## src/rtl/wb_pkg.sv

```systemverilog
// Shared types and constants for the writeback stage: buffered RF write entry,
// default buffer depth and result-select encodings.
package wb_pkg;

  typedef struct packed {
    logic [4:0]  rd;
    logic [31:0] data;
  } wb_entry_t;

  localparam int WB_DEPTH = 2;

  localparam logic RESULT_ALU = 1'b0;
  localparam logic RESULT_MEM = 1'b1;

  function automatic logic [31:0] wb_select(input logic        src,
                                            input logic [31:0] alu,
                                            input logic [31:0] mem);
    return (src == RESULT_MEM) ? mem : alu;
  endfunction

  function automatic wb_entry_t wb_make_entry(input logic [4:0]  rd,
                                              input logic [31:0] data);
    wb_entry_t e;
    e.rd   = rd;
    e.data = data;
    return e;
  endfunction

endpackage

```

## src/rtl/wb_pending_fifo.sv

```systemverilog
// Ordered pending-write buffer: shift-down on pop, up to two in-order pushes
// appended behind the surviving entries each cycle.
module wb_pending_fifo
  import wb_pkg::*;
#(
  parameter int DEPTH = WB_DEPTH,
  localparam int CW   = $clog2(DEPTH + 1)
) (
  input  logic            clk,
  input  logic            rst,
  input  logic [1:0]      push_count,
  input  wb_entry_t       push_data0,
  input  wb_entry_t       push_data1,
  input  logic            pop,
  output wb_entry_t       head,
  output logic            head_valid,
  output logic [CW-1:0]   count
);

  wb_entry_t       entries_r     [DEPTH];
  wb_entry_t       shifted_s     [DEPTH];
  wb_entry_t       entries_next_s[DEPTH];
  logic [CW-1:0]   count_r;
  logic [CW-1:0]   base_s;
  logic [CW-1:0]   count_next_s;
  logic            pop_s;

  assign pop_s        = pop & (count_r != {CW{1'b0}});
  assign base_s       = count_r - CW'(pop_s);
  assign count_next_s = base_s + CW'(push_count);

  // Drop the head on pop, then land the pushes in the first free slots.
  always_comb begin
    for (int i = 0; i < DEPTH - 1; i++) begin
      shifted_s[i] = pop_s ? entries_r[i+1] : entries_r[i];
    end
    shifted_s[DEPTH-1] = entries_r[DEPTH-1];
    for (int i = 0; i < DEPTH; i++) begin
      entries_next_s[i] =
        ((push_count != 2'd0) && (CW'(i) == base_s))               ? push_data0 :
        ((push_count == 2'd2) && (CW'(i) == (base_s + CW'(1))))    ? push_data1 :
                                                                     shifted_s[i];
    end
  end

  // Buffer storage and occupancy.
  always_ff @(posedge clk or posedge rst) begin
    if (rst) begin
      count_r <= {CW{1'b0}};
      for (int i = 0; i < DEPTH; i++) begin
        entries_r[i] <= '{rd: 5'd0, data: 32'd0};
      end
    end else begin
      count_r   <= count_next_s;
      entries_r <= entries_next_s;
    end
  end

  assign head       = entries_r[0];
  assign head_valid = (count_r != {CW{1'b0}});
  assign count      = count_r;

endmodule

```

## src/rtl/writeback_cycle.sv

```systemverilog
// Dual-PE writeback stage: result muxes, x0/coalesce filtering, and in-order
// serialisation of both PEs onto the single register-file write port.
module writeback_cycle
  import wb_pkg::*;
#(
  parameter int DEPTH = WB_DEPTH
) (
  input  logic                         clk,
  input  logic                         rst,
  input  logic                         RegWriteW1,
  input  logic                         ResultSrcW1,
  input  logic [4:0]                   RD_W1,
  input  logic [31:0]                  ALU_ResultW1,
  input  logic [31:0]                  ReadDataW1,
  input  logic                         RegWriteW2,
  input  logic                         ResultSrcW2,
  input  logic [4:0]                   RD_W2,
  input  logic [31:0]                  ALU_ResultW2,
  input  logic [31:0]                  ReadDataW2,
  output logic [31:0]                  ResultW1,
  output logic [31:0]                  ResultW2,
  output logic                         StallW,
  output logic                         RF_WE,
  output logic [4:0]                   RF_A,
  output logic [31:0]                  RF_WD,
  output logic [$clog2(DEPTH+1)-1:0]   PendingCount
);

  localparam int CW = $clog2(DEPTH + 1);

  wb_entry_t   pe1_s, pe2_s;
  wb_entry_t   head_s, fifo_head_s, push0_s, push1_s;
  logic        v1_raw_s, v2_raw_s, v1_s, v2_s;
  logic        fifo_valid_s, head_valid_s, pop_s;
  logic [1:0]  push_count_s;

  assign ResultW1 = wb_select(ResultSrcW1, ALU_ResultW1, ReadDataW1);
  assign ResultW2 = wb_select(ResultSrcW2, ALU_ResultW2, ReadDataW2);

  // Stall depends on occupancy only, so it never loops back through upstream.
  assign StallW = (PendingCount > CW'(DEPTH - 2));

  assign v1_raw_s = ~StallW & RegWriteW1 & (RD_W1 != 5'd0);
  assign v2_raw_s = ~StallW & RegWriteW2 & (RD_W2 != 5'd0);
  // The younger PE2 write to the same register supersedes PE1.
  assign v1_s     = v1_raw_s & ~(v2_raw_s & (RD_W1 == RD_W2));
  assign v2_s     = v2_raw_s;

  assign pe1_s = wb_make_entry(RD_W1, ResultW1);
  assign pe2_s = wb_make_entry(RD_W2, ResultW2);

  // Pick the oldest pending write for the RF port; the rest go into the buffer.
  always_comb begin
    head_s       = '{rd: 5'd0, data: 32'd0};
    head_valid_s = 1'b0;
    push_count_s = 2'd0;
    push0_s      = pe1_s;
    push1_s      = pe2_s;
    pop_s        = fifo_valid_s;
    if (fifo_valid_s) begin
      head_s       = fifo_head_s;
      head_valid_s = 1'b1;
      push_count_s = {1'b0, v1_s} + {1'b0, v2_s};
      push0_s      = v1_s ? pe1_s : pe2_s;
      push1_s      = pe2_s;
    end else if (v1_s) begin
      head_s       = pe1_s;
      head_valid_s = 1'b1;
      push_count_s = {1'b0, v2_s};
      push0_s      = pe2_s;
      push1_s      = pe2_s;
    end else if (v2_s) begin
      head_s       = pe2_s;
      head_valid_s = 1'b1;
      push_count_s = 2'd0;
    end else begin
      head_valid_s = 1'b0;
      push_count_s = 2'd0;
    end
  end

  wb_pending_fifo #(.DEPTH(DEPTH)) u_fifo (
    .clk        (clk),
    .rst        (rst),
    .push_count (push_count_s),
    .push_data0 (push0_s),
    .push_data1 (push1_s),
    .pop        (pop_s),
    .head       (fifo_head_s),
    .head_valid (fifo_valid_s),
    .count      (PendingCount)
  );

  // Register-file write port; address and data hold when idle.
  always_ff @(posedge clk or posedge rst) begin
    if (rst) begin
      RF_WE <= 1'b0;
      RF_A  <= 5'd0;
      RF_WD <= 32'd0;
    end else if (head_valid_s) begin
      RF_WE <= 1'b1;
      RF_A  <= head_s.rd;
      RF_WD <= head_s.data;
    end else begin
      RF_WE <= 1'b0;
    end
  end

endmodule

```

## config.mk

```make
export PLATFORM = asap7
export DESIGN_NAME = writeback_cycle
export DESIGN_NICKNAME = d
export VERILOG_FILES = /design/src/rtl/wb_pkg.sv /design/src/rtl/wb_pending_fifo.sv /design/src/rtl/writeback_cycle.sv
export SDC_FILE = /design/constraint.sdc
export NUM_CORES = 1
export LEC_CHECK = 0
export BUFFER_PORTS_ARGS = -buffer_cell BUFx2_ASAP7_75t_R
export CORE_ASPECT_RATIO = 0.75
export CORE_MARGIN = 1
export CORE_UTILIZATION = 54
export CORNER = BC
export DETAILED_ROUTE_END_ITERATION = 12
export GPL_TIMING_DRIVEN = 0
export PLACE_DENSITY = 0.92
export SLEW_MARGIN = 20
export SYNTH_ARGS = -nofsm -noshare
export SYNTH_HDL_FRONTEND = slang
export SYNTH_SLANG_ARGS = --single-unit
```

## constraint.sdc

```tcl
# times in ps, capacitances in fF
create_clock -name clk -period 545 [get_ports clk]
set_input_delay 163.5 -clock clk [delete_from_list [all_inputs] [get_ports clk]]
set_output_delay 163.5 -clock clk [all_outputs]
set_load 10 [all_outputs]
```

-- After elaboration in Yosys (flattened, before gate mapping)
Cells that the tools add are included.
- register bits: 114
- bits of input ports: 144
- output and inout port bits: 105
- word-level logic and storage cells: 56
- add/sub/neg operators: 4
- $lt $le $gt $ge: 1
- eq/ne operators: 4
- muxes and demuxes: 19
- bitwise operators: 8
- reductions and logical operators: 12
- operators by type and width (operator ; count):
    $mux 37 ; 11
    $mux 32 ; 2
    $reduce_bool 5->1 ; 2
    $and 1x1->1 ; 6
    $reduce_bool 2->1 ; 3
    $eq 5x5->1 ; 1
    $mux 1 ; 5
    $eq 1x2->1 const A ; 2
    $logic_and 1x1->1 ; 4
    $logic_not 2->1 ; 2
    $reduce_bool 3->1 ; 1
    $add 1x1->2 ; 1
    $add 2x1->2 const B ; 1
    $add 2x2->2 ; 1
    $eq 2x2->1 const B ; 1
    $gt 2x1->1 const B ; 1
    $mux 2 ; 1
    $not 1->1 ; 2
    $sub 2x1->2 ; 1

-- Logic depth before layout (Yosys ltp)
Gate-level depths: netlist (run 1).
- depth after elaboration: 13
- depth in mapped cells: 7
- mapped depth without buffers: 6

-- By module
Synthesis (run 1) repeated with hierarchy kept, for this count alone.
- cell total of the unflattened synthesis: 1115
- area, all modules: 137.242 µm²
- by module, submodules not included (module ; instances ; cells an instance ; area an instance (µm²) ; seq. area each (µm²)):
    wb_pending_fifo ; 1 ; 586 ; 79.782 ; 28.810
    writeback_cycle ; 1 ; 529 ; 57.460 ; 14.405

-- Least setup slack after synthesis (run 1)
OpenSTA, ideal clock, no wires.
- path kind: input port to output port
- start point: in ResultSrcW2
- end point: out ResultW2[0]
- arrival: 267.4 ps
- data required time: 381.5 ps
- slack: 114.1 ps
- stages on the path: 5
- path buffers: 3
- cell sequence: INVx1 > BUFx2 > BUFx2 > AO21x1 > BUFx2
- longest elaborated chain between the ends: 1
- ends and longest elaborated chain (what ; RTL line ; RTL):
    from (decl) ; writeback_cycle.sv:16 ; input logic ResultSrcW2,
    $mux 32 ; wb_pkg.sv:18 ; return (src == RESULT_MEM) ? mem : alu;
    to (decl) ; writeback_cycle.sv:21 ; output logic [31:0] ResultW2,
No other way between the ends.

-- Worst setup path after layout (run 1)
- start point: in ResultSrcW2
- end point: out ResultW2[8]
The elaborated chain is that of the path after synthesis.

==> reports/results.tsv, run 1 <==
metric	value	unit
latest clock arrival within the worst-skew pair	48	ps
vias in the first global route	6969	
RSZ-0062 raised after global routing	false	
global-route wire length before repair	3430	um
crit path cell chain	BUFx2 -> INVx1 -> BUFx2 -> BUFx2 -> AO21x1 -> BUFx2 -> BUFx2	
worst clock skew	3.25	ps
Clock Path Buffers	2	
Pre-antenna DRT Iters	4	
area growth from synthesis to layout	33.2	%
GPL Wtd Cong	0.604	
Power Dens Cells	7300	nW/um^2
Critical Path Stages	7	
Post-CTS Setup Bufs	0	
pin count of the biggest net entering global routing	32	
peak supply drop	0.00244	V
status	completed	
Setup TNS	0	ps
post-synthesis simple-gate area fraction	26.9	%
Hold Crit Start	u_fifo.count[0]	
Die H	12.4	um
core box area	142	um^2
RR Endpoint	u_fifo.head[16]	
synthesized instance count	644	
adder-cell share of the synthesized area	0	%
IO Port Bufs	248	
xor/xnor share of the synthesized area	2.04	%
DIE AREA	198	um^2
layout cell share with drive strength beyond 1	48.7	%
max_cap viols	0	
r2r startpoint	u_fifo.count[0]	
TritonCTS buffer count	9	
CTS Hold Bufs	0	
CP top delay family	buffers and inverters	
Seq/Total Area, Yosys	37.2	%
final non-filler cell total	1061	
class of the worst hold path	reg -> reg	
io pins	249	
CP Buf/Inv Count	6	
Synth cell types	30	
DR vias	7462	
grt ovf	0	
clk root buf	BUFx4	
largest family of logic cells by synthesized area	simple AND/OR/NAND/NOR gates	
Worst Hold End	u_fifo.count[1]	
hold_ws	47.0	ps
Worst Path Required	382	ps
post-route total power	763	uW
final hold viol count	0	
final period utilization	89.4	%
worst-path fanout max	10	
critical path's most frequent cell	BUFx2	
Die X	15.9	um
P_leak	56.8	nW
vias per cell	7.03	
#FFs+latches synth	77	
nets	1125	
Total Wirelength	2240	um
Core Rows	38	
initial core utilization	55.1	%
GRT Total Usage	13.8	%
Synth warnings	1	
post-DP HPWL	1810	um
post-CTS sizing	0	
Final Max Slew Viols	0	
H-tree depth	3	
Worst Tran Pin Value	59.1	ps
internal reg-to-reg setup slack	312	ps
Antenna Nets Post-Route	0	
Slew headroom	81.5	%
CTS tree	done	
wire per inst	2.11	um
Worst path slowest cell	BUFx2	
Crit Path Class	in -> out	
worst hold stages	1	
fillers	771	
Diodes inserted	0	
Clock transition at path regs	16	ps
clock sink count	77	
CP Capture Type	output port	
fin crit period	487	ps
Critical Path Start Type	input port	
r2r worst-path depth	7	
crit path DAT	324	ps
Syn Area/Cell	0.122	um^2
CP max stage delay	28	ps
FMAX	2.05	GHz
post-synthesis compound-gate area fraction	21.6	%
Post-Syn Area	78.5	um^2
initial DRC count	239	
Final setup violation count	0	
CP startpoint	ResultSrcW2	
# DRC	0	
dpl cells	1046	
## how the worst max path moves through the flow
stage,end,slack (ps)
5_1_grt,ResultW2[8],54
4_1_cts,ResultW2[8],61
6_report,ResultW2[8],58
2_1_floorplan,ResultW2[0],114
3_5_place_dp,ResultW2[8],62
3_3_place_gp,ResultW2[8],62
## flip-flops by register name, summed over array words and instances (netlist names)
register / flops
u_fifo.count: 2
u_fifo.head: 37
RF_WE: 1
RF_WD: 32
RF_A: 5
## through the flow
step | util [%] | area, um^2 | setup slack (ps)
after floorplan | - | 81.8 | 114
after CTS | 73.4 | 105 | 61.2
after global routing | 73.4 | 105 | 54.0
after detailed placement | 72.1 | 103 | 61.7
final | 73.4 | 105 | 57.9
after global placement | 71.7 | 102 | 61.6
## cell usage after synthesis
cell type / number / area, um^2
INVx4: 1 / 0.0875
OAI22x1: 13 / 1.90
XOR2x2: 5 / 0.802
INVx1: 67 / 2.93
AO32x1: 20 / 2.33
AO22x2: 1 / 0.146
NOR2x1: 32 / 2.80
AND5x1: 1 / 0.117
AO33x2: 2 / 0.292
AO21x1: 100 / 8.75
TIEHIx1: 1 / 0.0437
OA211x2: 24 / 2.80
OR3x1: 56 / 4.90
NOR2x2: 1 / 0.146
AND2x2: 80 / 7.00
BUFx4f: 1 / 0.117
NAND3x1: 1 / 0.160
AO22x1: 5 / 0.656
OR2x2: 3 / 0.262
AND3x1: 53 / 4.64
DFFASRHQNx1: 77 / 29.2
BUFx3: 8 / 0.700
NAND2x1: 1 / 0.0875
XNOR2x2: 5 / 0.802
BUFx2: 72 / 5.25
BUFx6f: 3 / 0.437
INVx2: 1 / 0.0583
OR5x1: 3 / 0.350
OA21x2: 1 / 0.102
OR3x2: 6 / 0.612
## routing by layer
metal	vias up	global-route usage, %	routed length [um]
M1	2760	-	-
M2	3803	31.2	701
M6	0	0	0
M7	-	0	0
M3	767	25.4	972
M4	132	7.68	451
M5	0	3.96	116
## cell families after synthesis
logic type	after synthesis
AOI/OAI and AO/OA	166
other	1
buffers and inverters	153
and+or+nand+nor	237
DFF	77
xor gates and xnor gates	10
## final cells by class
class	instances	area [um^2]	area share, %
Buffer	84	6.50	6.22
Clock buffer	15	1.78	1.70
Inverter	69	3.09	2.96
Multi-Input combinational cell	413	39.6	37.9
Sequential cell	77	29.2	27.9
Tap cell	76	2.22	2.12
Tie cell	77	3.37	3.22
Timing Repair Buffer	250	18.7	17.9
## layout by cell type (no fill, tap or decap)
cell / n
AO32x1: 20
BUFx2: 323
NAND3x1: 1
NOR2x2: 1
OR2x2: 3
INVx2: 2
BUFx12: 2
OR5x1: 3
AND3x1: 53
DFFASRHQNx1: 77
TIEHIx1: 77
BUFx3: 8
OA211x2: 24
OR3x2: 6
BUFx8: 1
OR3x1: 56
INVx1: 66
BUFx6f: 3
INVx4: 1
NAND2x1: 1
AO22x1: 5
AND5x1: 1
XNOR2x2: 5
NOR2x1: 32
BUFx4: 9
BUFx4f: 1
BUFx16f: 2
AO21x1: 100
AO33x2: 2
XOR2x2: 5
OAI22x1: 13
AO22x2: 1
OA21x2: 1
AND2x2: 80
## where the power goes
| part | switching, mW | total (mW) | internal (mW) |
|---|---|---|---|
| combinational | 0.231 | 0.379 | 0.148 |
| clock | 0.0713 | 0.150 | 0.0791 |
| sequential | 0.0220 | 0.234 | 0.212 |
Power figures use the tool's default switching activity.
==> run 2, diff against run 1 <==
Settings changed: CORE_ASPECT_RATIO 0.75 to default.
==> run 2 against run 1 <==
Maximum frequency up 0.51%. Die area fell by 0.26%. Core utilization grew 0.21 points. Critical endpoint is now ResultW2[0].
==> reports/results.tsv, run 2 (synthesis gave the netlist of run 1 again) <==
metric	value	unit	change
status	completed		
crit path cell chain	BUFx2 -> INVx1 -> BUFx2 -> BUFx2 -> AO21x1 -> BUFx2 -> BUFx2		
clock share of power	19.4	%	-0.3 points
sequential cell area	29.2	um^2	unchanged
fillers	821		+6.5%
Hold Crit Start	u_fifo.count[0]		
Combinational Power Share	49.7	%	about the same
Critical Path Start Type	input port		
r2r worst-path depth	7		unchanged
Core Rows	44		+16%
commonest non-fill, non-tap cell in the layout	BUFx2		
most frequent cells in the layout	BUFx2 (325), AO21x1 (100), AND2x2 (80), DFFASRHQNx1 (77), TIEHIx1 (77)		
worst-path fanout max	10		unchanged
io pins	249		unchanged
core box area	142	um^2	about the same
# DRC	0		unchanged
r2r startpoint	u_fifo.count[0]		
final setup slack of the worst path	60.4	ps	+2.46 ps
hold_ws	44.8	ps	-2.17 ps
P_leak	56.7	nW	-0.11%
vias per cell	6.98		-0.77%
Clock transition at path regs	18	ps	+2 ps
Cell Int Power	436	uW	-0.80%
internal reg-to-reg setup slack	312	ps	about the same
IO Port Bufs	248		unchanged
worst hold stages	1		unchanged
RSZ-0062 raised after global routing	false		
layout cell share with drive strength beyond 1	48.8	%	+0.052 points
TritonCTS buffer count	9		unchanged
RR Endpoint	u_fifo.head[23]		
Final Max Slew Viols	0		unchanged
Sw Pwr	324	uW	about the same
post-DP HPWL	1780	um	-1.8%
CTS tree	done		
max reg flops	37		unchanged
Routed M3 length	1060	um	+8.7%
latest clock arrival within the worst-skew pair	47	ps	about the same
GRT Total Usage	13.8	%	+0.016 points
Crit Path Class	in -> out		
grt ovf	0		unchanged
area growth from synthesis to layout	33.6	%	
CTS Hold Bufs	0		unchanged
DR vias	7495		+0.44%
Worst Hold End	u_fifo.count[1]		
final period utilization	88.9	%	-0.45 points
nets	1125		unchanged
class of the worst hold path	reg -> reg		
CP Buf/Inv Count	6		unchanged
post-place setup slack	63.5	ps	+1.88 ps
sw frac	42.6	%	+0.20 points
initial DRC count	198		-17%
final hold viol count	0		unchanged
H-tree depth	3		unchanged
final non-filler cell total	1074		+1.2%
CP max stage delay	29	ps	about the same
Die X	14.1	um	-12%
peak supply drop	0.00195	V	-20%
DIE AREA	197	um^2	-0.26%
wire per inst	2.06	um	-2.6%
crit path DAT	321	ps	-2 ps
Clock Path Buffers	2		unchanged
pin count of the biggest net entering global routing	30		-6.3%
Pre-antenna DRT Iters	4		unchanged
routed length on M4	330	um	-27%
Slew headroom	77.5	%	-4.1 points
Multi-input gate area	39.6	um^2	unchanged
final core occ	73.6	%	+0.21 points
clock sink count	77		unchanged
FMAX	2.06	GHz	+0.51%
critical path's most frequent cell	BUFx2		
Worst Path Required	382	ps	about the same
Post-CTS Setup Bufs	0		unchanged
Die H	14.1	um	+13%
global-route wire length before repair	3470	um	+1.1%
CP top delay family	buffers and inverters		
clk root buf	BUFx4		
dpl cells	1058		+1.1%
max_cap viols	0		unchanged
vias in the first global route	7151		+2.6%
Worst Tran Pin Value	72.1	ps	+13.1 ps
Total Wirelength	2210	um	-1.4%
initial core utilization	55.1	%	about the same
DRT M2 WL	659	um	-6.0%
Worst path slowest cell	BUFx2		
Seq pwr share	30.8	%	about the same
Setup TNS	0	ps	unchanged
Power Dens Cells	7250	nW/um^2	-0.76%
CP Capture Type	output port		
Diodes inserted	0		unchanged
worst clock skew	2.78	ps	-0.467 ps
Final setup violation count	0		unchanged
fin crit period	485	ps	-2.46 ps
post-CTS sizing	0		unchanged
GPL Wtd Cong	0.557		-7.8%
Antenna Nets Post-Route	0		unchanged
-- run 2: worst max path at each step --
| stage | endpoint | startpoint | slack, ps | cells past startpoint |
|---|---|---|---|---|
| after floorplan | ResultW2[0] | ResultSrcW2 | 114 | 5 |
| after global routing | ResultW2[0] | ResultSrcW2 | 57 | 7 |
| after detailed placement | ResultW2[0] | ResultSrcW2 | 64 | 7 |
| after global placement | ResultW2[7] | ResultSrcW2 | 64 | 7 |
| after CTS | ResultW2[0] | ResultSrcW2 | 63 | 7 |
| final | ResultW2[0] | ResultSrcW2 | 60 | 7 |
-- run 2: cell type report --
type	count	share of cell area (%)
timing repair buffer	250	17.9
sequential	77	27.8
inverter	69	2.95
clock buffer	16	1.67
tie	77	3.21
tap	88	2.45
buffer	84	6.20
multi-input combinational	413	37.8
-- run 2: power by group through the flow --
stage          Sequential (mW)  Combinational (mW)  Clock [mW]
6_report                 0.234               0.378       0.148
5_1_grt                  0.236               0.390       0.153
4_1_cts                  0.234               0.377       0.147
3_5_place_dp             0.239               0.376           0
3_3_place_gp             0.239               0.371           0
2_1_floorplan            0.237               0.292           0
-- run 2: metal layers --
layer / vias to the layer above / GRT usage, % / share of wire, %
M1: 2761 / - / -
M2: 3813 / 29.7 / 30
M3: 751 / 27.6 / 48
M4: 168 / 4.23 / 15
M5: 2 / 6.12 / 7.3
M6: 0 / 0 / 0
M7: - / 0 / 0
-- run 2: metrics by stage --
| step | area [um^2] | total power [mW] |
|---|---|---|
| 4_1_cts | 105 | 0.759 |
| 3_5_place_dp | 103 | 0.615 |
| 3_3_place_gp | 102 | 0.610 |
| 5_1_grt | 105 | 0.778 |
| 2_1_floorplan | 81.8 | 0.529 |
| 6_report | 105 | 0.760 |
==> run 3, diff against run 2 <==
Settings changed: PLACE_DENSITY 0.92 to 0.87, RECOVER_POWER from default to 25.
==> run 3 against run 2 <==
Register-to-register slack about the same. Wire length is 1.1% lower. Clock power grew 18%. Power is 3.4% higher. Core utilization down 0.061 points. Final cell count is the same. Maximum frequency increased by 0.10%. Critical path type unchanged. Sequential power about the same. Setup slack improved by 0.49 ps. Worst hold slack gained 2.5 ps. Die area unchanged. Clock-buffer cell count down 1.
==> reports/results.tsv, run 3 (synthesis gave the netlist of run 1 again) <==
metric	value	unit	change
most frequent cells in the layout	BUFx2 (323), AO21x1 (100), AND2x2 (80), DFFASRHQNx1 (77), TIEHIx1 (77)		
peak supply drop	0.00236	V	+21%
crit path DAT	321	ps	about the same
placed cell area	103	um^2	about the same
clock sink count	77		unchanged
worst hold stages	1		unchanged
global-route wire length before repair	3350	um	-3.6%
CTS Hold Bufs	0		unchanged
Diodes inserted	0		unchanged
Clock transition at path regs	18	ps	about the same
Pre-antenna DRT Iters	4		unchanged
pin count of the biggest net entering global routing	36		+20%
Final Max Slew Viols	0		unchanged
max reg flops	37		unchanged
nets	1125		unchanged
class of the worst hold path	reg -> reg		
vias in the first global route	7012		-1.9%
# DRC	0		unchanged
core box area	142	um^2	unchanged
post-place setup slack	63.3	ps	-0.237 ps
post-CTS sizing	0		unchanged
FMAX	2.07	GHz	+0.10%
GPL Wtd Cong	0.574		+3.2%
latest clock arrival within the worst-skew pair	49	ps	+2 ps
r2r worst-path depth	7		unchanged
Worst Hold End	u_fifo.count[1]		
status	completed		
routed length on M4	362	um	+9.7%
final setup slack of the worst path	60.9	ps	+0.494 ps
Worst Path Required	382	ps	about the same
DRT M2 WL	700	um	+6.2%
Setup TNS	0	ps	unchanged
Slew headroom	53.0	%	-24 points
Die H	14.1	um	unchanged
Clock Path Buffers	2		unchanged
Routed M3 length	992	um	-6.1%
vias per cell	6.88		-1.4%
Die X	14.1	um	unchanged
Antenna Nets Post-Route	0		unchanged
fin crit period	484	ps	-0.494 ps
Crit Path Class	in -> out		
final period utilization	88.8	%	-0.091 points
Post-CTS Setup Bufs	0		unchanged
commonest non-fill, non-tap cell in the layout	BUFx2		
hold_ws	47.3	ps	+2.47 ps
Total Wirelength	2180	um	-1.1%
Power Dens Cells	7500	nW/um^2	+3.5%
internal reg-to-reg setup slack	312	ps	about the same
grt ovf	0		unchanged
area growth from synthesis to layout	33.5	%	about the same
TritonCTS buffer count	9		unchanged
final hold viol count	0		unchanged
design area	105	um^2	about the same
CP Capture Type	output port		
final non-filler cell total	1074		unchanged
H-tree depth	3		unchanged
Critical Path Start Type	input port		
GRT Total Usage	13.4	%	-0.41 points
IO Port Bufs	248		unchanged
post-DP HPWL	1750	um	-1.4%
r2r startpoint	u_fifo.count[0]		
io pins	249		unchanged
Core Rows	44		unchanged
CTS tree	done		
layout cell share with drive strength beyond 1	48.7	%	-0.10 points
Final setup violation count	0		unchanged
worst-path fanout max	10		unchanged
dpl cells	1058		unchanged
Worst Tran Pin Value	150	ps	+78.3 ps
initial DRC count	175		-12%
DIE AREA	197	um^2	unchanged
clk root buf	BUFx4		
initial core utilization	55.1	%	unchanged
DR vias	7388		-1.4%
Hold Crit Start	u_fifo.count[0]		
P_leak	56.6	nW	-0.17%
RR Endpoint	u_fifo.head[13]		
wire per inst	2.03	um	-1.1%
max_cap viols	0		unchanged
RSZ-0062 raised after global routing	false		
worst clock skew	2.77	ps	-0.0148 ps
==> run 3: cell types whose count changed in the layout (fill, tap and decap cells not counted) <==
cell     previous run  this run
BUFx2             325       323
INVx2               2         1
INVx1              66        67
BUFx16f             2         0
BUFx12              2         4
BUFx8               0         1
INVx3               0         1
==> run 3: stage by stage <==
step | power [mW] | utilization [%]
6_report | 0.786 | 73.5
2_1_floorplan | 0.529 | -
4_1_cts | 0.786 | 73.9
5_1_grt | 0.805 | 73.5
3_5_place_dp | 0.615 | 72.3
3_3_place_gp | 0.611 | 71.9
==> run 3: worst max-delay path by stage <==
stage | start | end | slack (ps) | cells past startpoint
after global routing | ResultSrcW2 | ResultW2[6] | 56 | 7
after detailed placement | ResultSrcW2 | ResultW2[6] | 63 | 7
after floorplan | ResultSrcW2 | ResultW2[0] | 114 | 5
final | ResultSrcW2 | ResultW2[0] | 61 | 7
after CTS | ResultSrcW2 | ResultW2[6] | 63 | 7
after global placement | ResultSrcW2 | ResultW2[0] | 64 | 7
==> run 3: area by class of cell <==
class / instances / area (um^2)
plain buffers: 84 / 6.50
clock buffers: 15 / 2.10
clock inverters: 1 / 0.0729
fillers: 781 / 37.7
inverters: 69 / 3.08
multi-input cells: 413 / 39.6
flip-flops and latches: 77 / 29.2
well taps: 88 / 2.57
tie cells: 77 / 3.37
repair buffers: 250 / 18.2
==> run 3: power by group <==
part	switching [mW]	internal, mW	leakage [nW]
clock	0.0752	0.100	1.84
sequential	0.0222	0.212	8.64
combinational	0.230	0.147	46.2
total	0.327	0.459	56.6
==> run 3: critical path: stages <==
cell	delay, ps
BUFx2	16
INVx1	16
BUFx2	27
BUFx2	27
AO21x1	24
BUFx2	16
BUFx2	24
==> run 3: routing by layer <==
layer / global-route usage (%) / vias up / part of all wire, %
M1: - / 2761 / -
M2: 29.7 / 3757 / 32
M3: 25.8 / 717 / 45
M4: 5.14 / 153 / 17
M5: 5.24 / 0 / 5.9
M6: 0 / 0 / 0
M7: 0 / - / 0
